<file path="config.mk">
export PLATFORM = asap7
export DESIGN_NAME = generator_rr_scheduler_flat
export DESIGN_NICKNAME = d
export VERILOG_FILES = /design/src/rtl/generator_rr_scheduler_if.sv /design/src/rtl/generator_rr_scheduler.sv /design/src/flat_wrapper.sv
export SDC_FILE = /design/constraint.sdc
export NUM_CORES = 1
export LEC_CHECK = 0
export BUFFER_PORTS_ARGS = -buffer_cell BUFx2_ASAP7_75t_R
export CAP_MARGIN = 20
export CORE_AREA = 1.2 1.2 25.8 26
export CORNER = TC
export CTS_CLUSTER_DIAMETER = 30
export DETAILED_ROUTE_END_ITERATION = 16
export DIE_AREA = 0 0 27 27.2
export PLACE_DENSITY = 0.72
export SETUP_SLACK_MARGIN = 10.0
export SLEW_MARGIN = 0
export SYNTH_ARGS = -nofsm -noshare
export SYNTH_HDL_FRONTEND = slang
export SYNTH_SLANG_ARGS = --single-unit
</file>
<file path="constraint.sdc">
# times in ps, capacitances in fF
create_clock -name _clock -period 290 [get_ports _clock]
set_clock_uncertainty 20 [all_clocks]
set_input_delay 0 -clock _clock [delete_from_list [all_inputs] [get_ports _clock]]
set_output_delay 0 -clock _clock [all_outputs]
set_load 2 [all_outputs]
</file>
<file path="src/rtl/generator_rr_scheduler_if.sv">
// generator_rr_scheduler_if
//   Bundles the client request/response port and the generator-facing port of
//   the round-robin generator scheduler.
//   master : the scheduler's view (accepts requests, drives responses and the
//            generator control/argument lines).
//   slave  : the environment's view (clients plus the generator instance).
//   req_*  : per-requester packed request lanes, slice [i*WIDTH +: WIDTH]
//   resp_* : tagged response beats, one per yielded output pair
//   gen_*  : generator start/reset/arguments and its output/valid/done
interface generator_rr_scheduler_if #(
    parameter int NUM_REQ = 4,
    parameter int WIDTH   = 32
);
    localparam int ID_W = (NUM_REQ > 1) ? $clog2(NUM_REQ) : 1;

    logic [NUM_REQ-1:0]       req_valid;
    logic [NUM_REQ-1:0]       req_ready;
    logic [NUM_REQ*WIDTH-1:0] req_a, req_b, req_c, req_d;

    logic                     resp_valid;
    logic [ID_W-1:0]          resp_id;
    logic [WIDTH-1:0]         resp_out0, resp_out1;
    logic                     resp_last;
    logic                     resp_timeout;
    logic                     busy;

    logic                     gen_start;
    logic                     gen_reset;
    logic [WIDTH-1:0]         gen_a, gen_b, gen_c, gen_d;
    logic [WIDTH-1:0]         gen_out0, gen_out1;
    logic                     gen_valid;
    logic                     gen_done;

    modport master (
        input  req_valid, req_a, req_b, req_c, req_d,
        input  gen_out0, gen_out1, gen_valid, gen_done,
        output req_ready,
        output resp_valid, resp_id, resp_out0, resp_out1, resp_last, resp_timeout, busy,
        output gen_start, gen_reset, gen_a, gen_b, gen_c, gen_d
    );

    modport slave (
        output req_valid, req_a, req_b, req_c, req_d,
        output gen_out0, gen_out1, gen_valid, gen_done,
        input  req_ready,
        input  resp_valid, resp_id, resp_out0, resp_out1, resp_last, resp_timeout, busy,
        input  gen_start, gen_reset, gen_a, gen_b, gen_c, gen_d
    );
endinterface

</file>
<file path="src/rtl/generator_rr_scheduler.sv">
// generator_rr_scheduler
//   Time-shares one generator among NUM_REQ requesters. In IDLE a round-robin
//   scan picks a requester, its four arguments are latched and held on gen_a..d,
//   gen_start pulses in LAUNCH, and every gen_valid in RUN becomes a response
//   beat one cycle later tagged with the owner id. The job ends on gen_done
//   (resp_last) or after TIMEOUT RUN cycles (ABORT: gen_reset pulse, then a
//   resp_last+resp_timeout beat).
//   Ports: _clock, _reset (sync, active high), bus (generator_rr_scheduler_if.master)
module generator_rr_scheduler #(
    parameter int NUM_REQ = 4,
    parameter int WIDTH   = 32,
    parameter int TIMEOUT = 1023
) (
    input  logic                     _clock,
    input  logic                     _reset,
    generator_rr_scheduler_if.master bus
);
    localparam int ID_W    = (NUM_REQ > 1) ? $clog2(NUM_REQ) : 1;
    localparam int CNT_W   = (TIMEOUT > 0) ? $clog2(TIMEOUT + 1) : 1;
    localparam int TO_LAST = (TIMEOUT > 0) ? TIMEOUT - 1 : 0;

    typedef enum logic [1:0] {IDLE, LAUNCH, RUN, ABORT} state_t;

    state_t               state, state_nxt;
    logic [ID_W-1:0]      rr_ptr, id, id_inc;
    logic [ID_W-1:0]      grant_id;
    logic [ID_W:0]        sum;
    logic                 grant_found;
    logic [NUM_REQ-1:0]   rot;
    logic [CNT_W-1:0]     cnt;
    logic                 timeout_hit;
    logic [WIDTH-1:0]     a_q, b_q, c_q, d_q;
    logic                 resp_valid_q, resp_last_q, resp_to_q;
    logic [ID_W-1:0]      resp_id_q;
    logic [WIDTH-1:0]     out0_q, out1_q;

    // Rotate requests so bit 0 is the requester at rr_ptr; first set bit wins.
    assign rot = (bus.req_valid >> rr_ptr) | (bus.req_valid << (NUM_REQ - int'(rr_ptr)));

    always_comb begin
        grant_found = 1'b0;
        grant_id    = '0;
        sum         = '0;
        for (int k = 0; k < NUM_REQ; k++) begin
            if (!grant_found && rot[k]) begin
                grant_found = 1'b1;
                sum = {1'b0, rr_ptr} + (ID_W+1)'(k);
                if (sum >= (ID_W+1)'(NUM_REQ))
                    sum = sum - (ID_W+1)'(NUM_REQ);
                grant_id = sum[ID_W-1:0];
            end
        end
    end

    assign id_inc      = (id == ID_W'(NUM_REQ - 1)) ? '0 : id + 1'b1;
    // cnt counts completed RUN cycles; the TIMEOUT-th one hands over to ABORT.
    assign timeout_hit = (TIMEOUT != 0) && (cnt == CNT_W'(TO_LAST));

    always_comb begin
        state_nxt = state;
        case (state)
            IDLE:    if (grant_found) state_nxt = LAUNCH;
            LAUNCH:  state_nxt = RUN;
            RUN:     if (bus.gen_done) state_nxt = IDLE;       // done beats timeout
                     else if (timeout_hit) state_nxt = ABORT;
            ABORT:   state_nxt = IDLE;
            default: state_nxt = IDLE;
        endcase
    end

    always_ff @(posedge _clock) begin
        if (_reset) begin
            state        <= IDLE;
            rr_ptr       <= '0;
            id           <= '0;
            cnt          <= '0;
            a_q          <= '0;
            b_q          <= '0;
            c_q          <= '0;
            d_q          <= '0;
            resp_valid_q <= 1'b0;
            resp_last_q  <= 1'b0;
            resp_to_q    <= 1'b0;
            resp_id_q    <= '0;
            out0_q       <= '0;
            out1_q       <= '0;
        end else begin
            state        <= state_nxt;
            resp_valid_q <= 1'b0;
            resp_last_q  <= 1'b0;
            resp_to_q    <= 1'b0;
            out0_q       <= '0;
            out1_q       <= '0;
            case (state)
                IDLE: if (grant_found) begin
                    id  <= grant_id;
                    a_q <= bus.req_a[grant_id*WIDTH +: WIDTH];
                    b_q <= bus.req_b[grant_id*WIDTH +: WIDTH];
                    c_q <= bus.req_c[grant_id*WIDTH +: WIDTH];
                    d_q <= bus.req_d[grant_id*WIDTH +: WIDTH];
                end
                LAUNCH: cnt <= '0;
                RUN: begin
                    // A done without valid still produces a zero-data last beat.
                    if (bus.gen_valid || bus.gen_done) begin
                        resp_valid_q <= 1'b1;
                        resp_id_q    <= id;
                    end
                    if (bus.gen_valid) begin
                        out0_q <= bus.gen_out0;
                        out1_q <= bus.gen_out1;
                    end
                    if (bus.gen_done) begin
                        resp_last_q <= 1'b1;
                        rr_ptr      <= id_inc;
                    end else begin
                        cnt <= cnt + 1'b1;
                    end
                end
                ABORT: begin
                    resp_valid_q <= 1'b1;
                    resp_last_q  <= 1'b1;
                    resp_to_q    <= 1'b1;
                    resp_id_q    <= id;
                    rr_ptr       <= id_inc;
                end
                default: ;
            endcase
        end
    end

    // Grant is suppressed while in reset so no requester sees a phantom accept.
    assign bus.req_ready    = (state == IDLE && grant_found && !_reset)
                              ? (NUM_REQ'(1) << grant_id) : '0;
    assign bus.gen_start    = (state == LAUNCH);
    assign bus.gen_reset    = _reset | (state == ABORT);
    assign bus.busy         = (state != IDLE);
    assign bus.gen_a        = a_q;
    assign bus.gen_b        = b_q;
    assign bus.gen_c        = c_q;
    assign bus.gen_d        = d_q;
    assign bus.resp_valid   = resp_valid_q;
    assign bus.resp_last    = resp_last_q;
    assign bus.resp_timeout = resp_to_q;
    assign bus.resp_id      = resp_id_q;
    assign bus.resp_out0    = out0_q;
    assign bus.resp_out1    = out1_q;
endmodule

</file>
<file path="src/flat_wrapper.sv">
// flat-port wrapper written by rule: the top's interface ports become plain ports
module generator_rr_scheduler_flat 
#(
    parameter int NUM_REQ = 4,
    parameter int WIDTH   = 32,
    parameter int TIMEOUT = 1023
)
  (_clock, _reset, bus_req_valid, bus_req_a, bus_req_b, bus_req_c, bus_req_d, bus_gen_out0, bus_gen_out1, bus_gen_valid, bus_gen_done, bus_req_ready, bus_resp_valid, bus_resp_id, bus_resp_out0, bus_resp_out1, bus_resp_last, bus_resp_timeout, bus_busy, bus_gen_start, bus_gen_reset, bus_gen_a, bus_gen_b, bus_gen_c, bus_gen_d);
  generator_rr_scheduler_if #(.NUM_REQ(NUM_REQ), .WIDTH(WIDTH)) bus_i ();
  input  logic _clock;
  input  logic _reset;
  input wire logic [$bits(bus_i.req_valid)-1:0] bus_req_valid;
  input wire logic [$bits(bus_i.req_a)-1:0] bus_req_a;
  input wire logic [$bits(bus_i.req_b)-1:0] bus_req_b;
  input wire logic [$bits(bus_i.req_c)-1:0] bus_req_c;
  input wire logic [$bits(bus_i.req_d)-1:0] bus_req_d;
  input wire logic [$bits(bus_i.gen_out0)-1:0] bus_gen_out0;
  input wire logic [$bits(bus_i.gen_out1)-1:0] bus_gen_out1;
  input wire logic [$bits(bus_i.gen_valid)-1:0] bus_gen_valid;
  input wire logic [$bits(bus_i.gen_done)-1:0] bus_gen_done;
  output wire logic [$bits(bus_i.req_ready)-1:0] bus_req_ready;
  output wire logic [$bits(bus_i.resp_valid)-1:0] bus_resp_valid;
  output wire logic [$bits(bus_i.resp_id)-1:0] bus_resp_id;
  output wire logic [$bits(bus_i.resp_out0)-1:0] bus_resp_out0;
  output wire logic [$bits(bus_i.resp_out1)-1:0] bus_resp_out1;
  output wire logic [$bits(bus_i.resp_last)-1:0] bus_resp_last;
  output wire logic [$bits(bus_i.resp_timeout)-1:0] bus_resp_timeout;
  output wire logic [$bits(bus_i.busy)-1:0] bus_busy;
  output wire logic [$bits(bus_i.gen_start)-1:0] bus_gen_start;
  output wire logic [$bits(bus_i.gen_reset)-1:0] bus_gen_reset;
  output wire logic [$bits(bus_i.gen_a)-1:0] bus_gen_a;
  output wire logic [$bits(bus_i.gen_b)-1:0] bus_gen_b;
  output wire logic [$bits(bus_i.gen_c)-1:0] bus_gen_c;
  output wire logic [$bits(bus_i.gen_d)-1:0] bus_gen_d;
  assign bus_i.req_valid = bus_req_valid;
  assign bus_i.req_a = bus_req_a;
  assign bus_i.req_b = bus_req_b;
  assign bus_i.req_c = bus_req_c;
  assign bus_i.req_d = bus_req_d;
  assign bus_i.gen_out0 = bus_gen_out0;
  assign bus_i.gen_out1 = bus_gen_out1;
  assign bus_i.gen_valid = bus_gen_valid;
  assign bus_i.gen_done = bus_gen_done;
  assign bus_req_ready = bus_i.req_ready;
  assign bus_resp_valid = bus_i.resp_valid;
  assign bus_resp_id = bus_i.resp_id;
  assign bus_resp_out0 = bus_i.resp_out0;
  assign bus_resp_out1 = bus_i.resp_out1;
  assign bus_resp_last = bus_i.resp_last;
  assign bus_resp_timeout = bus_i.resp_timeout;
  assign bus_busy = bus_i.busy;
  assign bus_gen_start = bus_i.gen_start;
  assign bus_gen_reset = bus_i.gen_reset;
  assign bus_gen_a = bus_i.gen_a;
  assign bus_gen_b = bus_i.gen_b;
  assign bus_gen_c = bus_i.gen_c;
  assign bus_gen_d = bus_i.gen_d;
  generator_rr_scheduler #(.NUM_REQ(NUM_REQ), .WIDTH(WIDTH), .TIMEOUT(TIMEOUT)) u_core (._clock(_clock), ._reset(_reset), .bus(bus_i));
endmodule
</file>
### Yosys cells after proc, flatten, opt, wreduce, memory -nomap -nowiden

Index checks and enable logic that the tools add are counted.

* logic and storage cells: 98
* input port bits: 584
* flip-flop bits (word level): 213

* reduce and logical (&&, ||, !) cells: 20
* order comparisons: 4
* add/subtract/negate cells: 10
* bitwise gates (word level): 4
* mux-type cells: 29
* eq/ne operators: 10
* shift operators: 7

Operators with widths (number)
* $shiftx A128 B8 Y32: 4
* $shl A4 B32 Y4: 1
* $mux W2: 14
* $pmux W10 S2: 1
* $add A10 B1 Y10 const B: 1
* $eq A10 B10 Y1 const B: 1
* $mux W10: 1
* $reduce_and A2 Y1: 5
* $ge A3 B3 Y1 const B: 3
* $pmux W2 S2: 2
* $pmux W2 S4: 1
* $sub A2 B1 Y2 const B: 4
* $mux W1: 7
* $add A2 B2 Y3 const B: 2
* $eq A2 B2 Y1 const B: 3
* $reduce_bool A2 Y1: 3
* $logic_and A1 B1 Y1: 5
* $logic_not A1 Y1: 4
* $mux W4: 1
* $ne A2 B1 Y1 const B: 2
* $ne A2 B2 Y1 const B: 2
* $or A4 B4 Y4: 1
* $pmux W1 S2: 2
* $shl A1 B2 Y4 const A: 1
* 12 further kinds: 13

### Longest topological paths before layout

Gate-level depths: netlist of run 1.

* word-level depth: 16
* gate-level depth with buffers: 9
* gate-level depth less buffers: 5

### Worst setup path before layout of run 1

OpenSTA, ideal clock, no wires.

* path type: register to register
* start: register u_core.rr_ptr[1]
* end: register u_core.a_q[31], in the netlist u_core.bus.gen_a[31]
* arrival: 270.0 ps
* setup slack: -19.8 ps
* data required time: 250.3 ps
* cell stages (with the launch flop): 9
* path through: DFFHQNx1 BUFx6f INVx2 AND4x2 BUFx6f BUFx4f OA31x2 OA21x2 OA31x2

* word-level cells in the longest chain between the ends: 14
* elaborated cells between the ends (all ways): 35

Ends and longest elaborated chain
* start: declaration: line generator_rr_scheduler.sv:25 `logic [ID_W-1:0] rr_ptr, id, id_inc;`
* start signal: assignment: line generator_rr_scheduler.sv:115 `rr_ptr <= id_inc;`
* start signal: assignment: line generator_rr_scheduler.sv:125 `rr_ptr <= id_inc;`
* $sub A3 B2 Y4: line generator_rr_scheduler.sv:38 `assign rot = (bus.req_valid >> rr_ptr) | (bus.req_valid << (NUM_REQ - int'(rr_ptr)));`
* $shl A4 B32 Y4: line generator_rr_scheduler.sv:38
* $or A4 B4 Y4: line generator_rr_scheduler.sv:38
* $mux W1: line generator_rr_scheduler.sv:45 `if (!grant_found && rot[k]) begin`
* $logic_not A1 Y1: line generator_rr_scheduler.sv:45
* $logic_and A1 B1 Y1: line generator_rr_scheduler.sv:45
* $mux W1: line generator_rr_scheduler.sv:45
* $logic_not A1 Y1: line generator_rr_scheduler.sv:45
* $logic_and A1 B1 Y1: line generator_rr_scheduler.sv:45
* $mux W1: line generator_rr_scheduler.sv:45
* $logic_not A1 Y1: line generator_rr_scheduler.sv:45
* $logic_and A1 B1 Y1: line generator_rr_scheduler.sv:45
* $mux W2 / $mux W1 (equally long branches): line generator_rr_scheduler.sv:45
* $shiftx A128 B8 Y32 / $reduce_and A2 Y1 (equally long branches)
* end signal: assignment: line generator_rr_scheduler.sv:97 `a_q <= bus.req_a[grant_id*WIDTH +: WIDTH];`
* end: declaration: line generator_rr_scheduler.sv:32 `logic [WIDTH-1:0] a_q, b_q, c_q, d_q;`

Parallel ways exist; a longest one is shown, timed or not.
A chain may end at the register's enable or synchronous reset.

### Worst setup path in the final report of run 1

* start: register u_core.rr_ptr[1]
* end: register u_core.a_q[8], in the netlist u_core.bus.gen_a[8]

Same word-level chain as after synthesis.

==> results.json, run 1 <==
{
  "status": "finished, violations left",
  "violations": "negative hold slack, negative setup slack",
  "syn_area_um2": 226,
  "numCtsBuffers": 14,
  "cts.sinks": 213,
  "drv_cap": 0,
  "die_area_um2": 734,
  "io_pins": 788,
  "critPathRequiredTime_ps": 347,
  "yosysUniqueCellTypes": 32,
  "final_layout_size_suffix_gt1_share_pct": 76.4,
  "clock_latency_ps": 83,
  "r2r_end": "u_core.bus.gen_a[8]",
  "syn2layout_area_growth_pct": 72.5,
  "rsz0062_at_grt": "yes",
  "cts_tree": "built",
  "total_power_w": 0.00346,
  "dieWidth_um": 27,
  "setup_violations": 132,
  "globalRouteTotalUtil_pct": 15.1,
  "start_util_pct": 37.5,
  "vias": 29601,
  "p_sw_share_pct": 33.5,
  "p_int_w": 0.00230,
  "grt_max_degree": 58,
  "r2r-start": "u_core.rr_ptr[1]",
  "drt_iter0_markers": 700,
  "finalCriticalPeriod_ps": 349,
  "ir_drop_mv": 5.98,
  "relSlewSlack_pct": 70.3,
  "start_kind": "flop",
  "min_path_cells": 4,
  "reg2reg_depth": 8,
  "row_count": 91,
  "ys_top_cells_by_area": "DFFHQNx1 (28%), OA31x2 (24%), OA211x2 (7.7%), AOI21x1 (6.5%), OA21x2 (6.2%)",
  "worst_hold_path_type": "in2reg",
  "cts.clk_slew.worst_paths_ps": 18,
  "syn_inst": 1692,
  "seq_area_frac_synth_pct": 27.5,
  "pwr-share-seq_pct": 31.6,
  "diodes": 0,
  "holdPathEnd": "u_core.bus.gen_a[30]",
  "fillCellCount": 1976,
  "clockBufferDepth": 3,
  "hold_start": "bus_req_a[30]",
  "endpoint_kind": "flop",
  "synth_top_area_share_pct": 27.5,
  "coreArea_um2": 602,
  "htree_levels": 1,
  "syn_nets": 2276,
  "finalCritPeriodShare_pct": 120,
  "first_pass_iters": 5,
  "ys_ff_latch": 213,
  "p_sw_w": 0.00116,
  "worst_slew_pin_slew_ps": 95.2,
  "synth_largest_area_cell": "DFFHQNx1",
  "fin_ws_ps": -58.8,
  "wl_per_cell_um": 3.15,
  "cp_max_fo": 34,
  "clockRootBuffer": "BUFx8",
  "powerDensity_nw_per_um2": 8880,
  "power_leakage_nw": 362,
  "dpl.hpwl_um": 7070,
  "port_buffers": 787,
  "clock_power_share_pct": 20.8,
  "drc": 0,
  "placed_cell_area_um2": 291,
  "critical_path_class": "reg2reg",
  "fmax_ghz": 2.87,
  "finalWeightedCongestion": 0.651,
  "yosysWarnings": 1,
  "via_per_inst": 7.69,
  "grt-ovfl-total": 0,
  "whs_ps": -34.5,
  "synth_area_per_cell_um2": 0.133,
  "r2r_slack_ps": -59,
  "finalHoldViolations": 128,
  "pwr-share-comb_pct": 47.6,
  "grt_pass1_vias": 23052,
  "grt_pass1_wl_um": 13800,
  "routed_wl_um": 12100,
  "finalNetCount": 4243,
  "postLayoutCellArea_um2": 389,
  "worstPathArrival_ps": 406,
  "ant_nets": 0,
  "die_h_um": 27.2,
  "slew_viol_final": 0
}
-- Yosys cell counts, drive strengths merged --
cell type / n
OR3: 9
BUF: 201
OR4: 4
AND3: 127
OAI21: 1
AO21: 131
NAND2: 20
AO221: 10
OA21: 137
INV: 218
AOI21: 125
OA211: 150
AOI221: 1
OR5: 1
OA31: 247
AO32: 1
NOR2: 12
NOR3: 1
NAND3: 1
XNOR2: 2
DFFHQN: 213
AND4: 2
XOR2: 1
AND2: 74
OR2: 3
-- per-stage QoR --
stage / TNS, ps / util, % / hold slack [ps] / setup slack, ps / instances
floorplan: -1732 / - / -13.0 / -14.6 / 1692
global placement: -3152 / 48.4 / 3.90 / -30.4 / 2621
detailed placement: -3493 / 48.4 / 3.99 / -33.0 / 2621
CTS: -5614 / 56.6 / -62.5 / -49.9 / 3201
global route: -7291 / 64.7 / -37.1 / -63.0 / 3848
finish: -6445 / 64.7 / -34.5 / -58.8 / 3848
-- timing repair --
| action | CTS | global route |
|---|---|---|
| resized for setup | 56 | 21 |
| setup buffers | 20 | 3 |
| pin swaps | 14 | 12 |
| hold endpoints to repair | 211 | 192 |
| endpoints found under the setup margin | 134 | 177 |
| cloned | 3 | 2 |
| hold buffers | 534 | 642 |
-- worst max-delay path by stage --
stage,to,depth (start not counted),startpoint
after detailed placement,u_core.bus.gen_b[3],8,u_core.rr_ptr[1]
after global placement,u_core.bus.gen_a[1],8,u_core.rr_ptr[1]
final,u_core.bus.gen_a[8],8,u_core.rr_ptr[1]
after global routing,u_core.bus.gen_c[11],9,u_core.rr_ptr[1]
after CTS,bus_req_ready[3],9,u_core.rr_ptr[1]
after floorplan,u_core.bus.gen_a[11],8,u_core.rr_ptr[1]
-- flip-flops by register name, summed over array words and instances (netlist names), 10 cells and up --
signal                flops
u_core.bus.gen_a         32
u_core.bus.gen_b         32
u_core.bus.gen_c         32
u_core.bus.gen_d         32
u_core.bus.resp_out0     32
u_core.bus.resp_out1     32
u_core.cnt               10
-- area by class of cell --
cell class                      count  area (µm²)  share of cell area (%)
Timing Repair Buffer             2152         170                    43.7
Multi-Input combinational cell   1060         137                    35.2
Sequential cell                   213        62.1                    15.9
Inverter                          218        9.59                    2.46
Tap cell                          182        5.31                    1.36
Clock buffer                       21        5.21                    1.34
Clock inverter                      2       0.219                  0.0562
-- layer usage --
layer  routed length (µm)  up-vias  track usage, %
M1                      -     9972               -
M2                   3260    14743            30.8
M3                   5670     3973            30.2
M4                   2090      897            6.00
M5                   1090       10            6.84
M6                      5        6               0
M7                     13        -          0.0686
-- cell usage in the layout, fill, tap and decap left out, types with 4 or more instances in the layout --
cell type	n
OR3x1	8
NAND2x1	20
BUFx4f	12
BUFx6f	88
BUFx16f	13
DFFHQNx1	213
AO221x1	9
INVx1	216
BUFx3	69
BUFx2	1958
NOR2x1	10
BUFx12f	19
BUFx10	7
AO21x1	130
OA31x2	247
AND2x2	71
AND3x1	126
OA21x2	137
OA211x2	150
OR4x1	4
AOI21x1	125
-- logic make-up (layout without fill, tap and decap cells) --
kind of cell    Yosys count  count (layout)  synth area share, %
simple gates            254             254                 10.0
flops                   213             213                 27.5
compound gates          803             803                 50.2
xor+xnor                  3               3                0.213
buf+inv                 419            2393                 12.0
-- critical path, stage by stage, from the launching register on --
cell and delay, ps:
DFFHQNx1 57, BUFx6f 27, BUFx3 21, OA211x2 51, BUFx6f 28, BUFx6f 23, OA211x2 43, OA21x2 25
OA211x2 31
-- power groups by stage --
| stage | Clock (W) | Combinational [W] | Sequential (W) |
|---|---|---|---|
| after global routing | 0.000734 | 0.00168 | 0.00109 |
| after global placement | 0 | 0.00124 | 0.00111 |
| after CTS | 0.000709 | 0.00141 | 0.00109 |
| final | 0.000719 | 0.00165 | 0.00109 |
| after floorplan | 0 | 0.000864 | 0.00110 |
| after detailed placement | 0 | 0.00125 | 0.00111 |
No activity file was read; power rests on OpenSTA's default activity.
==> run 2, diff against run 1 <==
Settings changed: HOLD_SLACK_MARGIN set to 15.0, RECOVER_POWER set to 100.
==> results.json, run 2 (synthesis results as in run 1) <==
{
  "status": "finished, violations left",
  "violations": "negative hold slack, negative setup slack",
  "start_util_pct": 37.5,
  "htree_levels": 1,
  "cts.clk_slew.worst_paths_ps": 23,
  "wl_per_cell_um": 3.15,
  "min_path_cells": 5,
  "critPathTopFamily": "compound AO/OA/AOI/OAI gates",
  "clock_latency_ps": 83,
  "routed_wl_um": 12100,
  "setup_violations": 132,
  "powerDensity_nw_per_um2": 8880,
  "via_per_inst": 7.65,
  "ant_nets": 0,
  "worst_hold_path_type": "in2reg",
  "r2r_end": "u_core.bus.gen_b[12]",
  "coreArea_um2": 602,
  "cp_max_fo": 50,
  "path_cells": "BUFx3 -> AO21x2 -> BUFx10 -> OA211x2 -> OA21x2 -> OA31x2",
  "r2r_slack_ps": -59,
  "syn2layout_area_growth_pct": 72.4,
  "drc": 0,
  "wl_m4_um": 2050,
  "finalHoldViolations": 128,
  "fin_ws_ps": -59.4,
  "cts_tree": "built",
  "drt-m2-wl_um": 3330,
  "finalNetCount": 4244,
  "worstPathArrival_ps": 405,
  "slew_viol_final": 0,
  "final_core_util_pct": 64.6,
  "dpl.hpwl_um": 7070,
  "final_layout_size_suffix_gt1_share_pct": 76.4,
  "drv_cap": 0,
  "die_h_um": 27.2,
  "final_cell_mix": "BUFx2 (1964), OA31x2 (247), INVx1 (216)",
  "port_buffers": 787,
  "vias": 29457,
  "relSlewSlack_pct": 62.1,
  "cp_slowest_cell": "DFFHQNx1",
  "finalCriticalPeriod_ps": 349,
  "io_pins": 788,
  "numCtsBuffers": 14,
  "finalCritPeriodShare_pct": 120,
  "globalRouteTotalUtil_pct": 15.1,
  "rsz0062_at_grt": "yes",
  "die_area_um2": 734,
  "cts.sinks": 213,
  "whs_ps": -34.1,
  "clockBufferDepth": 3,
  "diodes": 0,
  "final_common_cell": "BUFx2",
  "grt-ovfl-total": 0,
  "dieWidth_um": 27,
  "grt_pass1_wl_um": 13800,
  "worst_slew_pin_slew_ps": 121,
  "fillCellCount": 2031,
  "cpPeakStageDelay_ps": 63,
  "clockRootBuffer": "BUFx8",
  "power_leakage_nw": 362,
  "fmax_ghz": 2.86,
  "start_kind": "flop",
  "hold_start": "bus_req_c[55]",
  "first_pass_iters": 4,
  "holdPathEnd": "u_core.bus.gen_c[23]",
  "drt_iter0_markers": 606,
  "path_buf_inv": 2,
  "grt_max_degree": 58,
  "endpoint_kind": "flop",
  "r2r-start": "u_core.rr_ptr[0]",
  "m3_length_um": 5590,
  "finalWeightedCongestion": 0.651,
  "row_count": 91,
  "ir_drop_mv": 4.69,
  "critical_path_class": "reg2reg",
  "critPathRequiredTime_ps": 345,
  "grt_pass1_vias": 23088,
  "reg2reg_depth": 6
}
run 2: through the flow:
step           power, W  TNS [ps]  cells  setup slack [ps]  instance area (µm²)
6_report        0.00346     -6329   3849             -59.4                  389
5_1_grt         0.00350     -7808   3849             -65.0                  389
4_1_cts         0.00321     -5614   3202             -49.9                  341
3_5_place_dp    0.00237     -3493   2621             -33.0                  291
3_3_place_gp    0.00236     -3152   2621             -30.4                  291
2_1_floorplan   0.00197     -1732   1692             -14.6                  228
run 2: what timing repair did:
item	in CTS	in global routing
gates resized for setup	56	23
setup endpoints to repair	134	178
hold endpoints to repair	213	192
hold buffers	535	642
cloned	3	2
pin swaps	14	11
setup buffers	20	3
run 2: power by group:
group | switching [W] | internal (W)
Sequential | 0.0000810 | 0.00101
Combinational | 0.000735 | 0.000909
Clock | 0.000344 | 0.000375
run 2: how the worst max path moves through the flow:
stage | cells after the start | to | startpoint
after floorplan | 8 | u_core.bus.gen_a[11] | u_core.rr_ptr[1]
after global placement | 8 | u_core.bus.gen_a[1] | u_core.rr_ptr[1]
after detailed placement | 8 | u_core.bus.gen_b[3] | u_core.rr_ptr[1]
after CTS | 9 | bus_req_ready[3] | u_core.rr_ptr[1]
after global routing | 6 | u_core.bus.gen_b[12] | u_core.rr_ptr[0]
final | 6 | u_core.bus.gen_b[12] | u_core.rr_ptr[0]
run 2: area by class of cell:
class | instances | area, µm² | area share [%]
clock buffer | 21 | 5.21 | 1.34
clock inverter | 2 | 0.219 | 0.0562
inverter | 218 | 9.59 | 2.46
multi-input combinational | 1060 | 137 | 35.2
sequential | 213 | 62.1 | 16.0
tap | 182 | 5.31 | 1.36
timing repair buffer | 2153 | 170 | 43.6
run 2: worst reg2reg max path: stages, from the launching register on:
cell and delay (ps):
DFFHQNx1 63, BUFx3 33, AO21x2 40, BUFx10 35, OA211x2 97, OA21x2 28
OA31x2 26
run 2: layer usage:
| layer | GRT usage [%] | share of wire [%] |
|---|---|---|
| M2 | 30.8 | 28 |
| M3 | 30.2 | 46 |
| M4 | 5.94 | 17 |
| M5 | 7.04 | 9.2 |
| M6 | 0 | 0.074 |
| M7 | 0.0686 | 0.058 |
==> run 3, diff against run 2 <==
Settings changed: BUFFER_PORTS_ARGS -buffer_cell BUFx2_ASAP7_75t_R to unset, CORE_AREA 1.2 1.2 25.8 26 to 1.2 1.2 25.6 25.8, DIE_AREA 0 0 27 27.2 to 0 0 26.8 27, DONT_BUFFER_PORTS set to 1, PLACE_DENSITY 0.72 to 0.61.
==> results.json, run 3 (synthesis results as in run 1) <==
{
  "fmax_ghz": 2.88,
  "worst_hold_path_type": "in2reg",
  "busiest_layer": "M2",
  "globalRouteTotalUtil_pct": 13.6,
  "cts_tree": "built",
  "setup_violations": 162,
  "power_leakage_nw": 305,
  "port_buffers": 0,
  "finalCritPeriodShare_pct": 120,
  "rsz0062_at_grt": "yes",
  "grt-ovfl-total": 0,
  "clockRootBuffer": "BUFx8",
  "slew_viol_final": 0,
  "cp_max_fo": 11,
  "ant_nets": 0,
  "start_util_pct": 38.2,
  "first_pass_iters": 4,
  "finalWeightedCongestion": 0.645,
  "cts.sinks": 213,
  "drv_cap": 0,
  "violations": "negative hold slack, negative setup slack",
  "fin_ws_ps": -57.6,
  "die_h_um": 27,
  "dpl.cell_count": 1836,
  "routed_wl_um": 10100,
  "wl_per_cell_um": 3.61,
  "use_m4_pct": 8.79,
  "syn2layout_area_growth_pct": 41.6,
  "critPathRequiredTime_ps": 339,
  "start_kind": "flop",
  "r2r_slack_ps": -58,
  "numCtsBuffers": 14,
  "final_cell_mix": "BUFx2 (855), OA31x2 (247), INVx1 (217)",
  "cpPeakStageDelay_ps": 54,
  "cts.clk_slew.worst_paths_ps": 19,
  "worstPathArrival_ps": 397,
  "cp_slowest_cell": "DFFHQNx1",
  "relSlewSlack_pct": 44.1,
  "fillCellCount": 2263,
  "crit_top_cell": "BUFx3",
  "endpoint_kind": "flop",
  "final_layout_size_suffix_gt1_share_pct": 66.8,
  "finalCriticalPeriod_ps": 348,
  "drt-m2-wl_um": 2970,
  "ir_drop_mv": 4.76,
  "critical_path_class": "reg2reg",
  "clock_latency_ps": 83,
  "path_cells": "BUFx3 -> BUFx3 -> AO21x1 -> NAND2x2 -> BUFx12f -> BUFx4 -> OA211x2 -> OA21x2 -> OA31x2",
  "row_count": 90,
  "drc": 0,
  "via_per_inst": 8.33,
  "grt_pass1_vias": 18129,
  "place_ws_ps": -46.1,
  "clockBufferDepth": 3,
  "grt_pass1_wl_um": 12100,
  "diodes": 0,
  "die_area_um2": 724,
  "worst_slew_pin_slew_ps": 179,
  "io_pins": 788,
  "use_m3_pct": 24.5,
  "htree_levels": 1,
  "setup_tns_ps": -6243,
  "wl_m4_um": 1830,
  "m3_length_um": 4360,
  "final_common_cell": "BUFx2",
  "fin_cells": 2781,
  "grt_max_degree": 118,
  "finalNetCount": 3177,
  "vias": 23152,
  "m2_usage_pct": 26.9,
  "coreArea_um2": 592,
  "status": "finished, violations left",
  "powerDensity_nw_per_um2": 10200,
  "drt_iter0_markers": 446,
  "dieWidth_um": 26.8,
  "whs_ps": -67.3,
  "finalHoldViolations": 128,
  "dpl.hpwl_um": 6370
}
-- run 3: cell types whose count changed in the layout (fill, tap and decap cells not counted), sizes merged --
cell	previous run	this run
BUF	2174	1108
-- run 3: power by group --
group	internal [W]	switching [W]
Combinational	0.000725	0.000627
Clock	0.000481	0.000344
Sequential	0.00101	0.0000776
-- run 3: worst paths after layout --
check | from | end | cells after the start
min reg2reg | u_core.cnt[8] | u_core.cnt[8] | 2
max | u_core.rr_ptr[0] | u_core.bus.gen_c[11] | 9
max reg2reg | u_core.rr_ptr[0] | u_core.bus.gen_c[11] | 9
min | bus_req_a[46] | u_core.bus.gen_a[14] | 3
-- run 3: worst max-delay path: cells and delay by family, from the launching register on --
kind            cells  cell delay (ps)
compound gates      4              106
simple gates        1               20
flops               1               54
buf+inv             4              113
-- run 3: layout make-up --
| cell class | count | area [µm²] | share of cell area [%] |
|---|---|---|---|
| multi-input cells | 1060 | 137 | 42.9 |
| repair buffers | 1086 | 98.9 | 30.9 |
| flip-flops and latches | 213 | 62.1 | 19.4 |
| inverters | 218 | 9.58 | 3.00 |
| clock buffers | 22 | 6.47 | 2.03 |
| well taps | 180 | 5.25 | 1.64 |
| clock inverters | 2 | 0.175 | 0.0547 |
-- run 3: per-layer routing --
metal  vias to the layer above  part of all wire [%]
M1                        7841                     -
M2                       11857                    30
M3                        2813                    43
M4                         627                    18
M5                          14                   8.9
M6                           0                0.0099
M7                           -                     0
-- run 3: through the flow --
| stage | util, % | total power (W) | area, µm² |
|---|---|---|---|
| 2_1_floorplan | - | 0.00197 | 228 |
| 3_3_place_gp | 39.4 | 0.00210 | 233 |
| 3_5_place_dp | 39.4 | 0.00211 | 233 |
| 4_1_cts | 47.3 | 0.00309 | 280 |
| 5_1_grt | 54.0 | 0.00333 | 320 |
| 6_report | 54.0 | 0.00327 | 320 |
-- run 3: repair_timing --
item,in CTS,in global routing
hold endpoints to repair,213,201
setup buffers,32,7
pin swaps,128,55
hold buffers,383,465
cloned,22,14
setup endpoints to repair,132,191
